===== config.mk =====
export PLATFORM = asap7
export DESIGN_NAME = uart
export DESIGN_NICKNAME = d
export VERILOG_FILES = /design/src/rtl/uart.sv
export SDC_FILE = /design/constraint.sdc
export NUM_CORES = 1
export LEC_CHECK = 0
export ABC_AREA = 1
export BUFFER_PORTS_ARGS = -buffer_cell BUFx4_ASAP7_75t_R
export CAP_MARGIN = 20
export CORE_MARGIN = 1.5
export CORE_UTILIZATION = 40
export CORNER = WC
export CTS_CLUSTER_DIAMETER = 50
export DETAILED_ROUTE_END_ITERATION = 6
export PLACE_DENSITY_LB_ADDON = 0.08
export SLEW_MARGIN = 20
export SYNTH_ARGS = -nofsm -noshare
export SYNTH_HDL_FRONTEND = slang
export SYNTH_SLANG_ARGS = --single-unit
export TNS_END_PERCENT = 5

===== constraint.sdc =====
# times in ps, capacitances in fF
create_clock -name clk -period 440 [get_ports clk]
set_input_delay 88 -clock clk [delete_from_list [all_inputs] [get_ports clk]]
set_output_delay 88 -clock clk [all_outputs]
set_load 2 [all_outputs]

===== src/rtl/uart.sv =====
// UART with a multi-byte command transmitter and a multi-byte word receiver.
// Frames are 1 start, 8 data LSB-first, optional even parity and 1 stop bit.
module uart #(
    parameter int unsigned CMD_WIDTH  = 16,
    parameter int unsigned READ_WIDTH = 8,
    parameter int unsigned BR         = 115200,
    parameter int unsigned CHEAK      = 1,
    parameter int unsigned CLK_FREQ   = 100000000
) (
    input  logic                  clk,
    input  logic                  rst_n,
    input  logic [CMD_WIDTH-1:0]  cmd_in,
    input  logic                  cmd_vld,
    input  logic                  rx,
    output logic                  tx,
    output logic                  read_rdy,
    output logic [READ_WIDTH-1:0] read_data,
    output logic                  cmd_rdy
);
    localparam int unsigned DIV      = CLK_FREQ / BR;
    localparam int unsigned HALF     = DIV / 2;
    localparam int unsigned CNT_W    = $clog2(DIV + 1);
    localparam int unsigned TX_BYTES = CMD_WIDTH / 8;
    localparam int unsigned RX_BYTES = READ_WIDTH / 8;
    localparam int unsigned TXB_W    = $clog2(TX_BYTES + 1);
    localparam int unsigned RXB_W    = $clog2(RX_BYTES + 1);

    typedef enum logic [2:0] {TX_IDLE, TX_START, TX_DATA, TX_PARITY, TX_STOP} tx_state_t;
    typedef enum logic [2:0] {RX_IDLE, RX_START, RX_DATA, RX_PARITY, RX_STOP} rx_state_t;

    tx_state_t             tx_state, tx_state_n;
    logic [CNT_W-1:0]      tx_cnt, tx_cnt_n;
    logic [2:0]            tx_bit, tx_bit_n, tx_bit_inc;
    logic [TXB_W-1:0]      tx_byte, tx_byte_n;
    logic [CMD_WIDTH-1:0]  tx_shift, tx_shift_n;
    logic [7:0]            tx_cur;
    logic                  tx_end, tx_n, cmd_rdy_n;

    rx_state_t             rx_state, rx_state_n;
    logic                  rx_s1, rx_s2, rx_d;
    logic [CNT_W-1:0]      rx_cnt, rx_cnt_n;
    logic [2:0]            rx_bit, rx_bit_n;
    logic [7:0]            rx_sh, rx_sh_n;
    logic [RXB_W-1:0]      rx_byte, rx_byte_n;
    logic [READ_WIDTH-1:0] rx_word, rx_word_n, rx_acc, read_data_n;
    logic                  rx_tick, read_rdy_n;

    // TX state and output registers
    always_ff @(posedge clk) begin
        if (rst_n) begin
            tx_state <= TX_IDLE;
            tx_cnt   <= '0;
            tx_bit   <= '0;
            tx_byte  <= '0;
            tx_shift <= '0;
            tx       <= 1'b1;
            cmd_rdy  <= 1'b0;
        end else begin
            tx_state <= tx_state_n;
            tx_cnt   <= tx_cnt_n;
            tx_bit   <= tx_bit_n;
            tx_byte  <= tx_byte_n;
            tx_shift <= tx_shift_n;
            tx       <= tx_n;
            cmd_rdy  <= cmd_rdy_n;
        end
    end

    // TX next state: current byte is always the top byte of the shift register
    always_comb begin
        tx_cur     = tx_shift[CMD_WIDTH-1 -: 8];
        tx_end     = (tx_cnt == CNT_W'(DIV - 1));
        tx_bit_inc = tx_bit + 3'd1;
        tx_state_n = tx_state;
        tx_cnt_n   = (tx_state == TX_IDLE || tx_end) ? '0 : tx_cnt + CNT_W'(1);
        tx_bit_n   = tx_bit;
        tx_byte_n  = tx_byte;
        tx_shift_n = tx_shift;
        tx_n       = tx;
        cmd_rdy_n  = cmd_rdy;
        case (tx_state)
            TX_IDLE: begin
                tx_n      = 1'b1;
                cmd_rdy_n = 1'b1;
                if (cmd_vld && cmd_rdy) begin
                    tx_state_n = TX_START;
                    tx_n       = 1'b0;
                    cmd_rdy_n  = 1'b0;
                    tx_shift_n = cmd_in;
                    tx_byte_n  = '0;
                end
            end
            TX_START: begin
                if (tx_end) begin
                    tx_state_n = TX_DATA;
                    tx_bit_n   = '0;
                    tx_n       = tx_cur[0];
                end
            end
            TX_DATA: begin
                if (tx_end) begin
                    if (tx_bit == 3'd7) begin
                        if (CHEAK != 0) begin
                            tx_state_n = TX_PARITY;
                            tx_n       = ^tx_cur;
                        end else begin
                            tx_state_n = TX_STOP;
                            tx_n       = 1'b1;
                        end
                    end else begin
                        tx_bit_n = tx_bit_inc;
                        tx_n     = tx_cur[tx_bit_inc];
                    end
                end
            end
            TX_PARITY: begin
                if (tx_end) begin
                    tx_state_n = TX_STOP;
                    tx_n       = 1'b1;
                end
            end
            TX_STOP: begin
                if (tx_end) begin
                    if (tx_byte == TXB_W'(TX_BYTES - 1)) begin
                        tx_state_n = TX_IDLE;
                        tx_n       = 1'b1;
                        cmd_rdy_n  = 1'b1;
                    end else begin
                        tx_state_n = TX_START;
                        tx_n       = 1'b0;
                        tx_byte_n  = tx_byte + TXB_W'(1);
                        tx_shift_n = tx_shift << 8;
                    end
                end
            end
            default: tx_state_n = TX_IDLE;
        endcase
    end

    // Two-flop synchronizer plus delayed copy for falling-edge detection
    always_ff @(posedge clk) begin
        if (rst_n) begin
            rx_s1 <= 1'b1;
            rx_s2 <= 1'b1;
            rx_d  <= 1'b1;
        end else begin
            rx_s1 <= rx;
            rx_s2 <= rx_s1;
            rx_d  <= rx_s2;
        end
    end

    // RX state and output registers
    always_ff @(posedge clk) begin
        if (rst_n) begin
            rx_state  <= RX_IDLE;
            rx_cnt    <= '0;
            rx_bit    <= '0;
            rx_sh     <= '0;
            rx_byte   <= '0;
            rx_word   <= '0;
            read_data <= '0;
            read_rdy  <= 1'b0;
        end else begin
            rx_state  <= rx_state_n;
            rx_cnt    <= rx_cnt_n;
            rx_bit    <= rx_bit_n;
            rx_sh     <= rx_sh_n;
            rx_byte   <= rx_byte_n;
            rx_word   <= rx_word_n;
            read_data <= read_data_n;
            read_rdy  <= read_rdy_n;
        end
    end

    // RX next state: half-bit check of the start bit, then centre sampling
    always_comb begin
        rx_tick     = (rx_state == RX_START) ? (rx_cnt == CNT_W'(HALF - 1))
                                             : (rx_cnt == CNT_W'(DIV - 1));
        rx_acc      = (rx_word << 8) | READ_WIDTH'(rx_sh);
        rx_state_n  = rx_state;
        rx_cnt_n    = (rx_state == RX_IDLE || rx_tick) ? '0 : rx_cnt + CNT_W'(1);
        rx_bit_n    = rx_bit;
        rx_sh_n     = rx_sh;
        rx_byte_n   = rx_byte;
        rx_word_n   = rx_word;
        read_data_n = read_data;
        read_rdy_n  = 1'b0;
        case (rx_state)
            RX_IDLE: begin
                if (rx_d && !rx_s2) rx_state_n = RX_START;
            end
            RX_START: begin
                if (rx_tick) begin
                    rx_state_n = rx_s2 ? RX_IDLE : RX_DATA;
                    rx_bit_n   = '0;
                end
            end
            RX_DATA: begin
                if (rx_tick) begin
                    rx_sh_n = {rx_s2, rx_sh[7:1]};
                    if (rx_bit == 3'd7) rx_state_n = (CHEAK != 0) ? RX_PARITY : RX_STOP;
                    else                rx_bit_n   = rx_bit + 3'd1;
                end
            end
            RX_PARITY: begin
                if (rx_tick) begin
                    if (rx_s2 != ^rx_sh) begin
                        rx_state_n = RX_IDLE;
                        rx_word_n  = '0;
                        rx_byte_n  = '0;
                    end else begin
                        rx_state_n = RX_STOP;
                    end
                end
            end
            RX_STOP: begin
                if (rx_tick) begin
                    rx_state_n = RX_IDLE;
                    if (!rx_s2) begin
                        rx_word_n = '0;
                        rx_byte_n = '0;
                    end else if (rx_byte == RXB_W'(RX_BYTES - 1)) begin
                        read_data_n = rx_acc;
                        read_rdy_n  = 1'b1;
                        rx_word_n   = '0;
                        rx_byte_n   = '0;
                    end else begin
                        rx_word_n = rx_acc;
                        rx_byte_n = rx_byte + RXB_W'(1);
                    end
                end
            end
            default: rx_state_n = RX_IDLE;
        endcase
    end
endmodule


# Yosys cells after proc, flatten, opt, wreduce, memory -nomap -nowiden
# Cells that the tools add are included.
[classes]
reduce_logical = 27
add_sub_neg = 6
eq_ne = 32
n_lt_le_gt_ge = 1
bitwise = 4
n_mux = 53
[ops]
columns = ["operator", "count"]
rows = [
  ["3-bit 2-to-1 mux", 18],
  ["16-bit 2-to-1 mux", 3],
  ["16-bit case mux with 2 select lines", 1],
  ["2-bit inequality test (second input constant)", 15],
  ["3-bit case mux with 5 select lines", 2],
  ["10-bit by 1-bit adder with 10-bit output (second input constant)", 2],
  ["10-bit == test (second input constant)", 2],
  ["4-bit AND reduction", 5],
  ["1-bit 2-to-1 mux", 18],
  ["8-bit XOR reduction", 2],
  ["3-bit by 2-bit == test with 1-bit output (second input constant)", 4],
  ["3-bit == test (second input constant)", 4],
  ["3-bit case mux with 2 select lines", 2],
  ["6-bit AND reduction", 2],
  ["10-bit by 9-bit == test with 1-bit output (second input constant)", 1],
  ["2-bit 2-to-1 mux", 4],
  ["2-bit nonzero test", 4],
  ["3-bit by 1-bit adder with 3-bit output (second input constant)", 2],
  ["3-bit by 1-bit == test with 1-bit output (second input constant)", 2],
  ["3-bit logical NOT", 2],
  ["1-bit case mux with 5 select lines", 1],
  ["5-bit AND reduction", 1],
  ["5-bit nonzero test", 1],
  ["3-bit by 4-bit < comparator with 1-bit output (second input constant)", 1],
  ["16 further kinds", 24],
]
[word_totals]
inputBits = 20
wordCells = 140
out_inout_bits = 11
reg_bits = 73

# Logic depth before layout (Yosys ltp)
[depth]
word_depth = 6
mapped_depth = 9
depth_no_buf = 8

# Worst setup path before layout
# Ideal clock, no wire load.
[synth_path]
path_kind = "reg2reg"
startpoint = "register tx_bit[0]"
endpoint = "register tx_bit[0]"
path_stages_with_launch = 9
period_less_slack_ps = 405.7
required_time_ps = 411.6
setup_time_ps = 28.4
path_buffers = 0
path_slack_ps = 34.3
arrival_time_ps = 377.3
cell_sequence = "DFFHQNx1 > INVx1 > NAND2x1 > NOR2x1 > NOR2x1 > INVx1 > NAND2x1 > AND3x1 > OA21x2"
[synth_via]
elab_chain_len = 4
elab_cells_between_ends = 7
classes_between = "add/sub (1); eq/ne (2); mux (3); reduce/logical (1)"
[synth_lines]
columns = ["item", "line_no", "text"]
rows = [
  ["from (decl)", "33", "logic [2:0] tx_bit, tx_bit_n, tx_bit_inc;"],
  ["from (signal assigned)", "61", "tx_bit <= tx_bit_n;"],
  ["3-bit by 1-bit adder with 3-bit output", "73", "tx_bit_inc = tx_bit + 3'd1;"],
  ["3-bit 2-to-1 mux", "102", "if (tx_bit == 3'd7) begin"],
  ["3-bit 2-to-1 mux", "101", "if (tx_end) begin"],
  ["3-bit case mux with 2 select lines", "81", "case (tx_state)"],
]
# Several ways; a longest one is shown, not always the timed one. The select of a mux whose other input is x is not followed.
# A chain may end at the register's enable or synchronous reset.

# Final worst setup path
[layout_path]
startpoint = "register tx_state[0]"
endpoint = "register tx_shift[12]"
[layout_via]
elab_chain_len = 3
elab_cells_between_ends = 8
classes_between = "eq/ne (4); mux (1); reduce/logical (3)"
[layout_lines]
columns = ["item", "line_no", "text"]
rows = [
  ["from (decl)", "31", "tx_state_t tx_state, tx_state_n;"],
  ["from (signal assigned)", "59", "tx_state <= tx_state_n;"],
  ["3-bit == test / 3-bit logical NOT (equally long branches)", "81", ""],
  ["2-bit inequality test (no source line) (tied with other cells)", "n/a", ""],
  ["4-bit AND reduction (no source line)", "n/a", ""],
  ["to (signal assigned)", "63", "tx_shift <= tx_shift_n;"],
  ["to (decl)", "35", "logic [CMD_WIDTH-1:0] tx_shift, tx_shift_n;"],
]
# Several ways; a longest one is shown, not always the timed one.

==> run metrics <==
fraction of the mapped netlist area in adder cells=0; cell taking the most area after synthesis=DFFHQNx1; gr usage total=0.05459; setup slack, reg-to-reg=19 ps; simple-gate portion of the synthesized area=0.3721; Die X=between 15 and 20 um; PwrDens=approximately 7500 nW/um2; Vias=3834; total die area=238.9 um2; Post-DRT Antenna Nets=0; # nets final=560; antenna cells=0; Compound-Gate Fraction of Synth Area=0.1658; core area=150.9 um2; H-tree depth=3; Routed WL=1.020 mm; final instance area=70.09 um2; Critical Path AT=roughly 490 ps; Yosys cell types=26; unrepaired setup endpoints after global routing=false; vias in the first global route=3789; drt wl/cell=1.606 um; Peak VDD IR=2059 uV; # IOs=31; Area Growth Syn to Fin=12.92%; initial DRC count=45; Max-slew headroom=0.4559; routed vias/inst=~6; CP Data Required Time=about 500 ps; Starting Density=0.4113; final hold vios=0; FF+latch count, synth=around 70; ranking of synthesized cells by area=DFFHQNx1, NOR2x1, AOI21x1; hold crit path type=primary input to flip-flop; worst skew pair latency=between 90 and 100 ps; Static Leakage=833.0 nW; first-pass iteration count of the detailed router=2; Crit Path Max Fanout=13; post-DP HPWL=775.8 um; Max Slew Vio Count=0; Area after DPL=around 68 um2; status=complete, no violations; most common cell in the netlist=DFFHQNx1; I/O Buffers=30; Clock Skew=7.496 ps; Post-Syn Area=62.07 um2; crit path time final=between 400 and 500 ps; clock transition at the registers of the reported paths=37 ps; DRC viols=0; Bufs on Longest Clock Path=2; Fmax=2373 MHz; Tot Pwr=roughly 520 uW; largest family of logic cells by synthesized area=simple AND/OR/NAND/NOR gates; setup tns final=0 ps; gr ovfl total=0; FFs w/ async S/R, synth=0; ys flop type=DFFHQNx1; Final Setup Violations=0; clk root buf=BUFx4; CTS tree=built; Setup crit end kind=flip-flop; CTS buffer count=9; die height=approximately 15 um; cts hold-fix bufs=0; maxcap violations=0; XOR/XNOR share of the synthesized area=0.05168; most frequent cells after synthesis=DFFHQNx1, NOR2x1, INVx1, NAND2x1, AOI21x1; Final GP Congestion=0.5404; clk sinks=72; Mean Syn Cell Area=around 0.13 um2; # fillers=836; post-synth top area share=0.3383; warnings from Yosys=1; critical path type=flip-flop to flip-flop; Final period util=0.9579; syn nets=510; Rows=45; Critical Path Start Type=flip-flop; Synth Instances=490; sequential share of the synthesized area=0.3383; Slew @ Worst Pin=174.1 ps; share of cells above drive strength 1=0.2349; global-route wire length before repair=approximately 1.7 mm; largest net degree at the start of global routing=27
where the power goes:
part / leakage, nW / total, mW / switching [mW] / internal, mW
registers: 189 / 0.199 / 0.0163 / 0.183
clock network: 25.9 / 0.0985 / 0.0621 / 0.0365
logic: 619 / 0.226 / 0.128 / 0.0975
total: 833 / 0.524 / 0.207 / 0.317
area by class of cell:
type	count	area (um2)	area share
clock buffer	9	0.9185	0.01311
clock inverter	7	0.8748	0.01248
inverter	72	3.281	0.04681
multi-input combinational	333	36.60	0.5222
sequential	72	21.00	0.2996
tap	90	2.624	0.03745
timing repair buffer	52	4.797	0.06844
sequential cells by signal (all words and copies together), names as in the netlist, 3 cells and up:
name       cells
rx_cnt        10
rx_state       3
tx_bit         3
read_data      8
rx_acc         8
tx_shift      16
rx_bit         3
tx_cnt        10
tx_state       3
worst max-delay path, stage by stage (launching register included):
cell	delay (ps)
DFFHQNx1	108
AND2x4	55
NAND2x2	21
INVx2	21
NAND3x1	31
AND2x4	50
NAND2x2	40
BUFx2	52
AOI21x1	19
placed cells by master, fill, tap and decap left out, drive strengths merged, types with 14 or more instances in the layout:
| master | n |
|---|---|
| OAI21 | 23 |
| INV | 78 |
| AND3 | 24 |
| XOR2 | 17 |
| DFFHQN | 72 |
| NOR2 | 71 |
| AOI21 | 41 |
| NAND3 | 14 |
| AO21 | 26 |
| NAND2 | 57 |
| AND2 | 15 |
| BUF | 61 |
| NOR3 | 28 |
cells by family (layout without fill, tap and decap cells):
family          after synthesis  in the layout
compound gates               95             95
xor+xnor                     20             20
buf+inv                      85            140
flops                        72             72
simple gates                218            218
worst paths after layout:
kind,cells past startpoint,to,start
max,8,tx_shift[12],tx_state[0]
max reg2reg,8,tx_shift[12],tx_state[0]
min,2,rx_s1,rx
min reg2reg,1,rx_s2,rx_s1
metal layers:
metal / wire length (um) / vias up / track usage
M1: - / 1659 / -
M2: 495 / 2054 / 0.1338
M3: 452 / 99 / 0.09913
M4: 45 / 22 / 0.01315
M5: 25 / 0 / 0.02085
M6: 0 / 0 / 0
M7: 0 / - / 0
timing repair:
item | CTS | global route
endpoints found under the setup margin | 0 | 8
gates resized for setup | 0 | 0
setup buffers | 0 | 4
per-stage QoR:
step | setup WS, ps | utilization | hold slack, ps | std cells
2_1_floorplan | 34.31 | - | 67.36 | 490
3_3_place_gp | 20.88 | 0.4506 | 68.93 | 615
3_5_place_dp | 13.12 | 0.4506 | 68.59 | 615
4_1_cts | 6.355 | 0.4625 | 33.62 | 631
5_1_grt | 0.07933 | 0.4644 | 29.67 | 635
6_report | 18.52 | 0.4644 | 38.24 | 635
Power figures use the tool's default switching activity.
